<file path="src/rtl/amiga_kbd_pkg.sv">
// Shared types and keycodes for the Amiga keyboard-side serial transmitter.
package amiga_kbd_pkg;

  typedef enum logic [1:0] {IDLE, SEND, WAIT_HS, RESYNC} state_e;
  typedef enum logic [1:0] {PH_A, PH_B, PH_C} phase_e;

  localparam logic [7:0] KBD_LOST_SYNC    = 8'hF9;
  localparam logic [7:0] KBD_INIT_POWERUP = 8'hFD;
  localparam logic [7:0] KBD_TERM_POWERUP = 8'hFE;

  // Amiga wire order: bits 6..0 first, key-up flag (bit 7) last.
  function automatic logic [7:0] wire_order(input logic [7:0] code);
    return {code[6:0], code[7]};
  endfunction

endpackage

</file>
<file path="src/rtl/amiga_kbd_hs_filter.sv">
// KDAT_IN synchroniser plus consecutive-low run counter; emits a one-cycle
// hs_seen_o pulse when the run reaches HS_MIN_CYCLES. clear_i restarts the run.
module amiga_kbd_hs_filter #(
  parameter int HS_MIN_CYCLES = 3
) (
  input  logic clk_i,
  input  logic rst_ni,
  input  logic kdat_i,
  input  logic clear_i,
  output logic hs_seen_o
);

  localparam int CW = $clog2(HS_MIN_CYCLES + 1);
  localparam logic [CW-1:0] CNT_MAX  = CW'(HS_MIN_CYCLES);
  localparam logic [CW-1:0] CNT_LAST = CW'(HS_MIN_CYCLES - 1);

  logic          s1_q, s2_q;
  logic [CW-1:0] cnt_q;
  logic          hs_q;

  always_ff @(posedge clk_i or negedge rst_ni) begin
    if (!rst_ni) begin
      s1_q  <= 1'b1;
      s2_q  <= 1'b1;
      cnt_q <= '0;
      hs_q  <= 1'b0;
    end else begin
      s1_q <= kdat_i;
      s2_q <= s1_q;
      if (clear_i || s2_q)
        cnt_q <= '0;
      else if (cnt_q != CNT_MAX)
        cnt_q <= cnt_q + CW'(1);
      // Saturating at CNT_MAX keeps a long low from re-firing.
      hs_q <= !clear_i && !s2_q && (cnt_q == CNT_LAST);
    end
  end

  assign hs_seen_o = hs_q;

endmodule

</file>
<file path="src/rtl/amiga_kbd_tx.sv">
// Amiga keyboard-side serial transmitter (KCLK/KDAT open-drain drive).
// Define AMIGA_KBD_TX_POWERUP_EN to run resync + 0xFD/0xFE after reset.
module amiga_kbd_tx
  import amiga_kbd_pkg::*;
#(
  parameter int BIT_CYCLES     = 20,
  parameter int HS_MIN_CYCLES  = 3,
  parameter int TIMEOUT_CYCLES = 143000
) (
  input  logic       CLK,
  input  logic       nRESET,
  input  logic [7:0] KEY_CODE,
  input  logic       KEY_VALID,
  output logic       KEY_READY,
  input  logic       KDAT_IN,
  output logic       KDAT_LOW,
  output logic       KCLK_LOW
);

  localparam int BW = $clog2(BIT_CYCLES);
  localparam int TW = $clog2(TIMEOUT_CYCLES + 1);
  localparam logic [BW-1:0] BIT_RELOAD = BW'(BIT_CYCLES - 1);
  localparam logic [TW-1:0] TO_LAST    = TW'(TIMEOUT_CYCLES - 1);
  localparam logic [TW-1:0] TO_MAX     = TW'(TIMEOUT_CYCLES);

`ifdef AMIGA_KBD_TX_POWERUP_EN
  localparam state_e RST_STATE = RESYNC;
  localparam logic   PU_RST    = 1'b1;
`else
  localparam state_e RST_STATE = IDLE;
  localparam logic   PU_RST    = 1'b0;
`endif

  state_e        state_q, state_d;
  phase_e        phase_q, phase_d;
  logic [BW-1:0] tmr_q, tmr_d;
  logic [2:0]    bit_q, bit_d;
  logic [7:0]    sr_q, sr_d;
  logic [7:0]    code_q, code_d;
  logic [TW-1:0] to_q, to_d;
  logic          run_q;
  logic          key_pend_q, key_pend_d;
  logic          cur_key_q, cur_key_d;
  logic          resync_q, resync_d;
  logic          pu_init_q, pu_init_d;
  logic          pu_term_q, pu_term_d;

  logic          hs_seen, hs_clear, key_pend_nxt, start;
  logic [7:0]    start_sr;
  state_e        start_state;

  assign hs_clear = (state_q != WAIT_HS);

  amiga_kbd_hs_filter #(.HS_MIN_CYCLES(HS_MIN_CYCLES)) u_hs (
    .clk_i     (CLK),
    .rst_ni    (nRESET),
    .kdat_i    (KDAT_IN),
    .clear_i   (hs_clear),
    .hs_seen_o (hs_seen)
  );

  // Outputs are combinational from state so reset releases the lines at once.
  assign KEY_READY = run_q && (state_q == IDLE);
  assign KDAT_LOW  = run_q && (state_q == SEND || state_q == RESYNC) && sr_q[7];
  assign KCLK_LOW  = run_q && (state_q == SEND || state_q == RESYNC) && (phase_q == PH_B);

  always_ff @(posedge CLK or negedge nRESET) begin
    if (!nRESET) begin
      state_q    <= RST_STATE;
      phase_q    <= PH_A;
      tmr_q      <= BIT_RELOAD;
      bit_q      <= '0;
      sr_q       <= 8'h80;
      code_q     <= '0;
      to_q       <= '0;
      run_q      <= 1'b0;
      key_pend_q <= 1'b0;
      cur_key_q  <= 1'b0;
      resync_q   <= 1'b0;
      pu_init_q  <= PU_RST;
      pu_term_q  <= 1'b0;
    end else begin
      state_q    <= state_d;
      phase_q    <= phase_d;
      tmr_q      <= tmr_d;
      bit_q      <= bit_d;
      sr_q       <= sr_d;
      code_q     <= code_d;
      to_q       <= to_d;
      run_q      <= 1'b1;
      key_pend_q <= key_pend_d;
      cur_key_q  <= cur_key_d;
      resync_q   <= resync_d;
      pu_init_q  <= pu_init_d;
      pu_term_q  <= pu_term_d;
    end
  end

  always_comb begin
    state_d      = state_q;
    phase_d      = phase_q;
    tmr_d        = tmr_q;
    bit_d        = bit_q;
    sr_d         = sr_q;
    code_d       = code_q;
    to_d         = to_q;
    key_pend_d   = key_pend_q;
    cur_key_d    = cur_key_q;
    resync_d     = resync_q;
    pu_init_d    = pu_init_q;
    pu_term_d    = pu_term_q;
    key_pend_nxt = key_pend_q;
    start        = 1'b0;
    start_sr     = sr_q;
    start_state  = SEND;

    if (run_q) begin
      case (state_q)
        IDLE: begin
          if (KEY_VALID) begin
            code_d     = KEY_CODE;
            key_pend_d = 1'b1;
            cur_key_d  = 1'b1;
            start      = 1'b1;
            start_sr   = wire_order(KEY_CODE);
          end
        end
        SEND, RESYNC: begin
          if (tmr_q != '0) begin
            tmr_d = tmr_q - BW'(1);
          end else begin
            tmr_d = BIT_RELOAD;
            case (phase_q)
              PH_A: phase_d = PH_B;
              PH_B: phase_d = PH_C;
              default: begin
                phase_d = PH_A;
                if (state_q == RESYNC || bit_q == 3'd7) begin
                  state_d = WAIT_HS;
                  to_d    = '0;
                  if (state_q == RESYNC) resync_d = 1'b1;
                end else begin
                  bit_d = bit_q + 3'd1;
                  sr_d  = {sr_q[6:0], 1'b0};
                end
              end
            endcase
          end
        end
        WAIT_HS: begin
          if (hs_seen) begin
            cur_key_d = 1'b0;
            start     = 1'b1;
            if (resync_q) begin
              resync_d = 1'b0;
              if (pu_init_q) begin
                pu_init_d = 1'b0;
                pu_term_d = 1'b1;
                start_sr  = wire_order(KBD_INIT_POWERUP);
              end else begin
                start_sr  = wire_order(KBD_LOST_SYNC);
              end
            end else begin
              // The latched key stays pending until its own byte is acknowledged.
              key_pend_nxt = key_pend_q && !cur_key_q;
              key_pend_d   = key_pend_nxt;
              if (key_pend_nxt) begin
                cur_key_d = 1'b1;
                start_sr  = wire_order(code_q);
              end else if (pu_term_q) begin
                pu_term_d = 1'b0;
                start_sr  = wire_order(KBD_TERM_POWERUP);
              end else begin
                start   = 1'b0;
                state_d = IDLE;
              end
            end
          end else begin
            if (to_q != TO_MAX) to_d = to_q + TW'(1);
            if (to_q == TO_LAST) begin
              start       = 1'b1;
              start_state = RESYNC;
              start_sr    = 8'h80;
            end
          end
        end
        default: state_d = IDLE;
      endcase
    end

    if (start) begin
      state_d = start_state;
      sr_d    = start_sr;
      tmr_d   = BIT_RELOAD;
      phase_d = PH_A;
      bit_d   = '0;
    end
  end

endmodule
</file>
<file path="config.mk">
export PLATFORM = asap7
export DESIGN_NAME = amiga_kbd_tx
export DESIGN_NICKNAME = d
export VERILOG_FILES = /design/src/rtl/amiga_kbd_pkg.sv /design/src/rtl/amiga_kbd_hs_filter.sv /design/src/rtl/amiga_kbd_tx.sv
export SDC_FILE = /design/constraint.sdc
export NUM_CORES = 1
export LEC_CHECK = 0
export BUFFER_PORTS_ARGS = -buffer_cell BUFx3_ASAP7_75t_R
export CAP_MARGIN = 20
export CORE_MARGIN = 1
export CORE_UTILIZATION = 31
export CORNER = TC
export CTS_BUF_LIST = BUFx4_ASAP7_75t_R
export DETAILED_ROUTE_END_ITERATION = 7
export GPL_ROUTABILITY_DRIVEN = 0
export SLEW_MARGIN = 20
export SYNTH_ARGS = -nofsm -noshare
export SYNTH_HDL_FRONTEND = slang
export SYNTH_SLANG_ARGS = --single-unit
export TNS_END_PERCENT = 10
</file>
<file path="constraint.sdc">
# times in ps, capacitances in fF
create_clock -name CLK -period 330 [get_ports CLK]
set_clock_uncertainty 10 [all_clocks]
set_input_delay 49.5 -clock CLK [delete_from_list [all_inputs] [get_ports CLK]]
set_output_delay 49.5 -clock CLK [all_outputs]
set_load 10 [all_outputs]
</file>
==> qor.txt, run 1 <==
Synth async-reset ratio: 100%
Register area share after synthesis: 46.6%
Simple-Gate Fraction of Synth Area: 22.4%
Worst min-delay path class: input port to flip-flop
Worst hold stages: 3
M2 WL: 332 um
Residual overflow from global routing: 0
Port buffer count: 14
Combinational family with the most area after synthesis: compound AO/OA/AOI/OAI gates
CTS Buf Count: 5
DRT antenna net count: 0
Adder-cell share of the synthesized area: 0%
Gate Count Post-Synth: 312
Final setup viols: 0
Synthesized flop and latch total: 55
CTS HTree Levels: 2
CP Class: flip-flop to flip-flop
Worst-path clk slew: 29 ps
Ratio of cells with drive above 1 in the final layout: 29.2%
Clk root buf: BUFx4
Pwr dens: 8230 nW/um2
Pre-CTS setup slack: 11.5 ps
Slew Limit Fails: 0
DRC: 0
Synth area leader: DFFASRHQNx1
Arr. time, crit path: 356 ps
# fillers: 707
Gr usage total: 5.34%
Synth Cell Area: 44.8 um2
Final WL: 820 um
M3 routed wirelength: 412 um
Core Rows: 44
Outcome: finished, final reports clean
Area delta synth->final: 19.3%
Final setup margin: 9.31 ps
Vias: 3195
CTS tree: done
Clk sinks: 55
Clk buf depth: 2
Global-route wire length before repair: 1370 um
Fraction of the mapped netlist area in compound gates: 23.2%
Startpoint class of the critical path: flip-flop
ANT cells: 0
RSZ-0062 raised after global routing: true
Routed wl M4: 56 um
Router iterations before antenna repair: 4
Final hold vios: 0
Max-cap violation count: 0
Later-pin clock latency in the skew report: 61 ps
Vertical die dimension: 14.0 um
Hpwl dp: 625 um
Wire per inst: 1.64 um
Largest cells by area after synthesis: DFFASRHQNx1 (47%), OA21x2 (6.2%), NAND2x1 (4.7%)
Final Critical Period: 321 ps
Synth warn: 1
Crit path max fanout: 22
Worst-margin pin slew: 152 ps
Depth of the most critical reg-to-reg path: 7
Final nets: 422
Synth top area share: 46.6%
Layout Cells excl Fill: 499
Largest net degree at the start of global routing: 45
Area after DPL: 51.7 um2
Cell area after layout: 53.4 um2
Critical Path RT: 365 ps
Initial Utilization: 31.4%
Most frequent cells in the layout: TIEHIx1 (56), DFFASRHQNx1 (55), BUFx3 (37), INVx1 (36), OA21x2 (27)
Cell variety after synth: 31
Max_slew headroom: 52.6%
Commonest non-fill, non-tap cell in the layout: TIEHIx1
Vias per inst: 6.40
Highest clock rate: 3.12 GHz
Fin crit share: 97.2%
Total I/O pin count: 15
Main flop type after synthesis: DFFASRHQNx1
Die W: 14.0 um
DRT iter0 DRCs: 41
Die area: 197 um2
Syn Area/Cell: 0.144 um2
Worst vdd rail ir drop: 2.25 mV
XOR/XNOR share of the synthesized area: 0.716%
Placeable Area: 142 um2
Leak: 40.9 nW
Vias in the first global route: 3012
DP Cell Count: 479
Crit end category: flip-flop
[Yosys cell counts, drive strengths merged, types with 2 or more instances]
cell type	instances
OA21	27
AO32	3
AO21	23
AND2	12
OR3	16
OR4	16
DFFASRHQN	55
AND5	3
OA22	2
OAI21	12
NOR2	11
AND3	13
OR5	4
OR2	5
INV	36
BUF	15
NAND2	25
AOI21	8
OA211	12
OAI22	6
AND4	2
[per-layer routing]
metal | up-vias | track usage [%] | part of all wire [%]
M7 | - | 0 | 0
M6 | 0 | 0 | 0
M5 | 0 | 1.32 | 2.2
M4 | 19 | 1.44 | 6.8
M3 | 138 | 11.0 | 50
M2 | 1804 | 12.1 | 40
M1 | 1234 | - | -
[power by group]
group / internal, mW / total, mW / leakage [nW] / switching (mW)
Combinational: 0.0624 / 0.118 / 30.9 / 0.0555
Sequential: 0.194 / 0.223 / 9.07 / 0.0288
Clock: 0.0358 / 0.0986 / 0.895 / 0.0628
[kinds of logic (layout without fill, tap and decap cells)]
logic type,Yosys count,after routing
XOR/XNOR,2,2
AND/OR/NAND/NOR,108,108
flip-flops,55,55
buffers and inverters,51,95
other,1,56
AO/OA/AOI/OAI,95,95
[final timing paths]
kind                                       from               endpoint  slack (ps)
max reg2reg                to_q[11]$_DFFE_PN0P_   to_q[16]$_DFFE_PN0P_           9
min in group asynchronous                nRESET  cur_key_q$_DFFE_PN0P_          11
max in group asynchronous                nRESET  code_q[1]$_DFFE_PN0P_         212
min reg2reg                 u_hs.s1_q$_DFF_PN1_    u_hs.s2_q$_DFF_PN1_          35
max                        to_q[11]$_DFFE_PN0P_   to_q[16]$_DFFE_PN0P_           9
min                                     KDAT_IN    u_hs.s1_q$_DFF_PN1_           9
[sequential cells by signal (all words and copies together) (netlist names), 2 cells and up]
register	count
bit_q	3
code_q	8
phase_q	2
sr_q	8
state_q	2
tmr_q	5
to_q	18
u_hs.cnt_q	2
[stage by stage]
step / utilization (%) / hold WS, ps / total power, mW / setup TNS, ps
2_1_floorplan: - / 12.8 / 0.312 / -23.3
3_3_place_gp: 36.3 / 37.1 / 0.341 / 0
3_5_place_dp: 36.3 / 37.3 / 0.344 / 0
4_1_cts: 37.4 / 6.87 / 0.444 / 0
5_1_grt: 37.5 / 4.12 / 0.459 / 0
6_report: 37.5 / 8.83 / 0.440 / 0
[worst max-delay path, stage by stage (launching register included)]
cell	delay, ps
DFFASRHQNx1	65
OR3x1	32
OR4x1	32
OR5x1	61
OAI21x1	21
BUFx6f	30
AO21x1	24
AO32x1	26
[what timing repair did]
item                                    in CTS  in global routing
hold endpoints to repair                    19                  0
setup buffers                                0                  1
hold buffers                                11                  0
endpoints found under the setup margin       0                  8
gates resized for setup                      0                  1
[cell type report]
class	instances	area (um2)	area share, %
Clock buffer	6	0.612	1.15
Clock inverter	2	0.160	0.300
Inverter	36	1.57	2.95
Multi-Input combinational cell	205	20.8	38.9
Sequential cell	55	20.8	39.0
Tap cell	88	2.57	4.80
Tie cell	56	2.45	4.59
Timing Repair Buffer	51	4.45	8.32
Note: power is estimated with default switching activity, not from simulation.
==> run 2, diff against run 1 <==
--- a/config.mk
+++ b/config.mk
@@ -16,5 +16,7 @@
 export SLEW_MARGIN = 20
 export SYNTH_ARGS = -nofsm -noshare
 export SYNTH_HDL_FRONTEND = slang
+export SYNTH_HIERARCHICAL = 1
+export SYNTH_MINIMUM_KEEP_SIZE = 0
 export SYNTH_SLANG_ARGS = --single-unit
 export TNS_END_PERCENT = 10
==> qor.txt, run 2 <==
Port buffer count: 14 (unchanged)
Ratio of cells with drive above 1 in the final layout: 30.5% (was 29.2%)
Switching Share: 40.9% (was 33.5%)
Register area share after synthesis: 44.7% (was 46.6%)
DRT antenna net count: 0 (unchanged)
Crit-path max cell delay: 72 ps (was 65 ps)
Vertical die dimension: 14.3 um (was 14.0 um)
Area after DPL: 54.0 um2 (was 51.7 um2)
# fillers: 743 (was 707)
Critical Path RT: 379 ps (was 365 ps)
Synthesized flop and latch total: 55 (unchanged)
Area of the multi-input gates: 22.3 um2 (was 20.8 um2)
GR Util M4: 1.26% (was 1.44%)
Pwr dens: 14000 nW/um2 (was 8230 nW/um2)
Internal: 0.463 mW (was 0.293 mW)
Synth Cell Area: 46.7 um2 (was 44.8 um2)
Highest clock rate: 3.13 GHz (was 3.12 GHz)
Most frequent cells in the layout: TIEHIx1 (56), DFFASRHQNx1 (55), BUFx3 (47), INVx1 (40), AO21x1 (31) (was TIEHIx1 (56), DFFASRHQNx1 (55), BUFx3 (37), INVx1 (36), OA21x2 (27))
Commonest non-fill, non-tap cell in the layout: TIEHIx1 (unchanged)
Vias: 3403 (was 3195)
Most numerous cell in the Yosys netlist: DFFASRHQNx1 (unchanged)
Initial Utilization: 31.5% (was 31.4%)
CTS tree: done (unchanged)
Clk buf depth: 2 (unchanged)
Gr usage total: 5.48% (was 5.34%)
Final nets: 450 (was 422)
Max-cap violation count: 0 (unchanged)
Final hold vios: 0 (unchanged)
DRT iter0 DRCs: 74 (was 41)
Later-pin clock latency in the skew report: 60 ps (was 61 ps)
Net switching power: 0.320 mW (was 0.147 mW)
Final WL: 896 um (was 820 um)
Largest registers: to_q x18, code_q x8, sr_q x8 (unchanged)
Number of flip-flops in the largest register: 18 (unchanged)
ANT cells: 0 (unchanged)
Synth warn: 33 (was 1)
Register Area: 20.8 um2 (unchanged)
Final Critical Period: 319 ps (was 321 ps)
Synth async-reset ratio: 100% (unchanged)
CP Class: flip-flop to flip-flop (unchanged)
TNS Setup: 0 ps (unchanged)
Residual overflow from global routing: 0 (unchanged)
Arr. time, crit path: 368 ps (was 356 ps)
Leading cell types by count after synthesis: DFFASRHQNx1 (55), INVx1 (40), AO21x1 (31), OR3x1 (22), AND2x2 (20) (was DFFASRHQNx1 (55), INVx1 (36), OA21x2 (27), NAND2x1 (24), AO21x1 (23))
Largest cells by area after synthesis: DFFASRHQNx1 (45%), AO21x1 (5.8%), OR3x1 (4.1%) (was DFFASRHQNx1 (47%), OA21x2 (6.2%), NAND2x1 (4.7%))
Final setup viols: 0 (unchanged)
Worst min-delay path class: input port to asynchronous set/reset pin (was input port to flip-flop)
Global-route wire length before repair: 1510 um (was 1370 um)
Core Rows: 45 (was 44)
Outcome: finished, final reports clean (unchanged)
CP cell instances: BUFx3 -> OA21x2 -> OA211x2 -> AO32x1 -> BUFx3 -> OR4x1 -> OA211x2 (was OR3x1 -> OR4x1 -> OR5x1 -> OAI21x1 -> BUFx6f -> AO21x1 -> AO32x1)
Grt peak-use layer: M2 (unchanged)
Worst-margin pin slew: 132 ps (was 152 ps)
Startpoint class of the critical path: flip-flop (unchanged)
Worst vdd rail ir drop: 2.75 mV (was 2.25 mV)
Cell area after layout: 55.9 um2 (was 53.4 um2)
Slew Limit Fails: 0 (unchanged)
Router iterations before antenna repair: 2 (was 4)
Largest net degree at the start of global routing: 42 (was 45)
Main flop type after synthesis: DFFASRHQNx1 (unchanged)
Register name with the most flops: to_q (unchanged)
RSZ-0062 raised after global routing: false (was true)
Vias per inst: 6.43 (was 6.40)
DRC: 0 (unchanged)
Hold Slack: 9.13 ps (was 8.83 ps)
Vias in the first global route: 3214 (was 3012)
Hpwl dp: 652 um (was 625 um)
Comb pwr share: 52.8% (was 26.8%)
Synth area leader: DFFASRHQNx1 (unchanged)
Synth top area share: 44.7% (was 46.6%)
GR Util M2: 12.8% (was 12.1%)
Placeable Area: 148 um2 (was 142 um2)
Reg2reg setup slack: 11 ps (was 9 ps)
Clk root buf: BUFx4 (unchanged)
CTS Buf Count: 5 (unchanged)
Total I/O pin count: 15 (unchanged)
Clock network power share: 11.9% (was 22.4%)
Clk sinks: 55 (unchanged)
Die area: 204 um2 (was 197 um2)
M3 GRT Util: 11.3% (was 11.0%)
CTS HTree Levels: 2 (unchanged)
Syn Area/Cell: 0.139 um2 (was 0.144 um2)
Worst-path clk slew: 31 ps (was 29 ps)
Crit end category: flip-flop (unchanged)
Slowest cell on the critical path: DFFASRHQNx1 (unchanged)
Leak: 41.0 nW (was 40.9 nW)
Area delta synth->final: 19.8% (was 19.3%)
Gate Count Post-Synth: 336 (was 312)
Die W: 14.3 um (was 14.0 um)
Max_slew headroom: 58.8% (was 52.6%)
Part of the power in registers: 35.3% (was 50.8%)
Cell variety after synth: 30 (was 31)
Wire per inst: 1.69 um (was 1.64 um)
Crit path max fanout: 12 (was 22)
Fin crit share: 96.8% (was 97.2%)
run 2: stage by stage:
stage / power, mW / util (%) / setup WS, ps / cells
2_1_floorplan: 0.611 / - / 16.2 / 390
3_3_place_gp: 0.680 / 36.4 / 10.1 / 506
3_5_place_dp: 0.683 / 36.4 / 4.10 / 506
4_1_cts: 0.783 / 37.6 / 5.99 / 527
5_1_grt: 0.817 / 37.7 / 1.30 / 529
6_report: 0.783 / 37.7 / 10.7 / 529
run 2: cells by family after synthesis:
| kind of cell | after synthesis | share of synthesized area [%] |
|---|---|---|
| buf+inv | 61 | 7.44 |
| simple gates | 114 | 23.2 |
| xor+xnor | 2 | 0.687 |
| other cells | 2 | 0.187 |
| compound gates | 102 | 23.8 |
| flops | 55 | 44.7 |
run 2: worst max-delay path: cells and delay by family, from the launching register on:
kind / cells / cell delay, ps
AOI/OAI and AO/OA: 4 / 135
DFF: 1 / 72
buffers and inverters: 2 / 62
and+or+nand+nor: 1 / 38
run 2: layout make-up:
cell class,instances,area share [%]
repair buffers,59,9.00
tie cells,56,4.38
inverters,43,3.44
clock inverters,3,0.313
clock buffers,5,0.913
well taps,90,4.69
multi-input cells,218,40.0
flip-flops and latches,55,37.3
run 2: per-layer routing:
| metal | up-vias | wire (um) |
|---|---|---|
| M1 | 1334 | - |
| M2 | 1943 | 375 |
| M3 | 116 | 458 |
| M4 | 10 | 50 |
| M5 | 0 | 11 |
| M6 | 0 | 0 |
| M7 | - | 0 |
run 2: path summary, 6_finish.rpt:
path                                         from               endpoint  cells after the start
max                        state_q[0]$_DFFE_PN0P_    sr_q[7]$_DFFE_PN1P_                      7
min                                        nRESET  code_q[5]$_DFFE_PN0P_                      2
max reg2reg                state_q[0]$_DFFE_PN0P_    sr_q[7]$_DFFE_PN1P_                      7
min reg2reg                   u_hs/s1_q$_DFF_PN1_    u_hs/s2_q$_DFF_PN1_                      1
max in group asynchronous                  nRESET    to_q[1]$_DFFE_PN0P_                      3
min in group CLK                          KDAT_IN    u_hs/s1_q$_DFF_PN1_                      3
run 2: power by group through the flow:
stage	sequential [mW]	clock (mW)	combinational, mW
floorplan	0.284	0	0.327
global placement	0.283	0	0.397
finish	0.276	0.0928	0.414
detailed placement	0.284	0	0.399
CTS	0.277	0.0955	0.411
global route	0.280	0.100	0.436
run 2: repair_timing:
action                                  in CTS  in global routing
pin swaps                                    0                  0
resized for setup                            1                  2
endpoints found under the hold margin       44                  0
endpoints found under the setup margin       2                  2
setup buffers                                2                  2
hold buffers                                11                  0
==> run 3, diff against run 2 <==
--- a/config.mk
+++ b/config.mk
@@ -13,6 +13,8 @@
 export CTS_BUF_LIST = BUFx4_ASAP7_75t_R
 export DETAILED_ROUTE_END_ITERATION = 7
 export GPL_ROUTABILITY_DRIVEN = 0
+export RECOVER_POWER = 25
+export REMOVE_ABC_BUFFERS = 1
 export SLEW_MARGIN = 20
 export SYNTH_ARGS = -nofsm -noshare
 export SYNTH_HDL_FRONTEND = slang
==> constraint.sdc (replaced) <==
# times in ps, capacitances in fF
create_clock -name CLK -period 330 [get_ports CLK]
set_clock_uncertainty 10 [all_clocks]
set_input_delay 49.5 -clock CLK [delete_from_list [all_inputs] [get_ports CLK]]
set_output_delay 49.5 -clock CLK [all_outputs]
set_load 1 [all_outputs]
==> qor.txt, run 3 (same netlist as run 2, synthesis figures left out) <==
Initial Utilization: 31.5% (unchanged)
Max-cap violation count: 0 (unchanged)
Area after DPL: 53.7 um2 (was 54.0 um2)
Outcome: finished, final reports clean (unchanged)
Wire per inst: 1.77 um (was 1.69 um)
Worst r2r dst: tmr_q[4]$_DFFE_PN1P_ (was sr_q[7]$_DFFE_PN1P_)
Crit path max fanout: 11 (was 12)
CTS Buf Count: 5 (unchanged)
Overall power: 0.772 mW (was 0.783 mW)
CP Class: flip-flop to flip-flop (unchanged)
Arr. time, crit path: 360 ps (was 368 ps)
# fillers: 739 (was 743)
Vias in the first global route: 3112 (was 3214)
Vertical die dimension: 14.3 um (unchanged)
Total I/O pin count: 15 (unchanged)
Largest net degree at the start of global routing: 44 (was 42)
Final hold vios: 0 (unchanged)
CP endpoint: tmr_q[4]$_DFFE_PN1P_ (was sr_q[7]$_DFFE_PN1P_)
Core Rows: 45 (unchanged)
Worst r2r src: to_q[2]$_DFFE_PN0P_ (was state_q[0]$_DFFE_PN0P_)
ANT cells: 0 (unchanged)
DRT iter0 DRCs: 59 (was 74)
Number of flip-flops in the largest register: 18 (unchanged)
CTS tree: done (unchanged)
Final Critical Period: 323 ps (was 319 ps)
Vias: 3439 (was 3403)
Later-pin clock latency in the skew report: 62 ps (was 60 ps)
Router iterations before antenna repair: 4 (was 2)
Max_slew headroom: 35.1% (was 58.8%)
Area delta synth->final: 19.0% (was 19.8%)
Final setup viols: 0 (unchanged)
Global-route wire length before repair: 1490 um (was 1510 um)
Depth of the most critical reg-to-reg path: 6 (was 7)
DRC: 0 (unchanged)
Leak: 40.3 nW (was 41.0 nW)
DRT antenna net count: 0 (unchanged)
Worst-margin pin slew: 208 ps (was 132 ps)
Crit. Startpoint: to_q[2]$_DFFE_PN0P_ (was state_q[0]$_DFFE_PN0P_)
Largest registers: to_q x18, code_q x8, sr_q x8 (unchanged)
Clk root buf: BUFx4 (unchanged)
Port buffer count: 14 (unchanged)
Worst-path clk slew: 30 ps (was 31 ps)
Critical Path RT: 368 ps (was 379 ps)
Die area: 204 um2 (unchanged)
Startpoint class of the critical path: flip-flop (unchanged)
Final nets: 445 (was 450)
Vias per inst: 6.56 (was 6.43)
RSZ-0062 raised after global routing: false (unchanged)
Clk buf depth: 2 (unchanged)
Die W: 14.3 um (unchanged)
Ratio of cells with drive above 1 in the final layout: 29.5% (was 30.5%)
Gr usage total: 5.59% (was 5.48%)
Reg2reg setup slack: 7 ps (was 11 ps)
Routed wl M4: 61 um (was 50 um)
Register name with the most flops: to_q (unchanged)
Final WL: 928 um (was 896 um)
Worst vdd rail ir drop: 3.31 mV (was 2.75 mV)
Commonest non-fill, non-tap cell in the layout: TIEHIx1 (unchanged)
M2 WL: 367 um (was 375 um)
CTS HTree Levels: 2 (unchanged)
Slew Limit Fails: 0 (unchanged)
Fin crit share: 97.8% (was 96.8%)
Highest clock rate: 3.10 GHz (was 3.13 GHz)
Most frequent cells in the layout: TIEHIx1 (56), DFFASRHQNx1 (55), INVx1 (40), BUFx3 (40), AO21x1 (31) (was TIEHIx1 (56), DFFASRHQNx1 (55), BUFx3 (47), INVx1 (40), AO21x1 (31))
Residual overflow from global routing: 0 (unchanged)
M3 routed wirelength: 488 um (was 458 um)
Worst min-delay path class: input port to flip-flop (was input port to asynchronous set/reset pin)
TNS Setup: 0 ps (unchanged)
Pwr dens: 13900 nW/um2 (was 14000 nW/um2)
Crit end category: flip-flop (unchanged)
Cell area after layout: 55.5 um2 (was 55.9 um2)
Clk sinks: 55 (unchanged)
Hpwl dp: 663 um (was 652 um)
Placeable Area: 148 um2 (unchanged)
-- run 3: cell count changes in the layout (fill, tap and decap cells not counted) --
| cell | delta |
|---|---|
| BUFx2 | +2 |
| INVx4 | +1 |
| OR4x1 | +1 |
| BUFx3 | -7 |
| INVx2 | -2 |
| BUFx6f | +1 |
| OR4x2 | -1 |
| BUFx4 | +1 |
| BUFx4f | -1 |
-- run 3: layer usage --
layer | up-vias | track usage, % | part of all wire (%)
M7 | - | 0 | 0
M4 | 17 | 1.63 | 6.6
M5 | 0 | 1.14 | 1.1
M1 | 1324 | - | -
M2 | 1965 | 12.3 | 40
M6 | 0 | 0 | 0
M3 | 133 | 11.9 | 53
-- run 3: how the worst min path moves through the flow --
stage / endpoint / slack (ps) / start / cells past startpoint
5_1_grt: u_hs/s1_q$_DFF_PN1_ / 4 / KDAT_IN / 3
4_1_cts: u_hs/s1_q$_DFF_PN1_ / 5 / KDAT_IN / 3
2_1_floorplan: sr_q[7]$_DFFE_PN1P_ / 13 / nRESET / 0
6_report: u_hs/s1_q$_DFF_PN1_ / 8 / KDAT_IN / 3
3_5_place_dp: u_hs/s2_q$_DFF_PN1_ / 37 / u_hs/s1_q$_DFF_PN1_ / 1
3_3_place_gp: u_hs/s2_q$_DFF_PN1_ / 37 / u_hs/s1_q$_DFF_PN1_ / 1
-- run 3: critical path, cell delays in order (launching register included) --
cell         delay, ps
DFFASRHQNx1         79
NOR3x1              28
AND5x1              45
AND5x1              52
BUFx3               34
OR2x2               32
OA21x2              26
-- run 3: layout make-up --
class                   instances  area (um2)  area share [%]
clock buffers                   6       0.612            1.10
clock inverters                 2       0.146           0.263
inverters                      43        1.92            3.47
multi-input cells             218        22.3            40.2
flip-flops and latches         55        20.8            37.6
well taps                      90        2.62            4.73
tie cells                      56        2.45            4.41
repair buffers                 54        4.59            8.27
-- run 3: stage by stage --
stage,utilization [%],std cells,hold WS (ps),worst slack [ps]
final,37.4,524,8.28,7.23
after global routing,37.4,524,4.31,1.06
after CTS,37.3,522,4.70,2.81
after detailed placement,36.2,502,37.3,10.5
after global placement,36.2,502,36.8,15.0
after floorplan,-,372,12.8,-115
-- run 3: timing repair --
action	CTS	global route
pin swaps	0	0
endpoints found under the hold margin	29	0
endpoints found under the setup margin	1	2
hold buffers	11	0
setup buffers	1	2
resized for setup	0	1
-- run 3: report_power, final --
group	switching, mW	internal (mW)
clock	0.0639	0.0353
combinational	0.208	0.185
sequential	0.0429	0.237
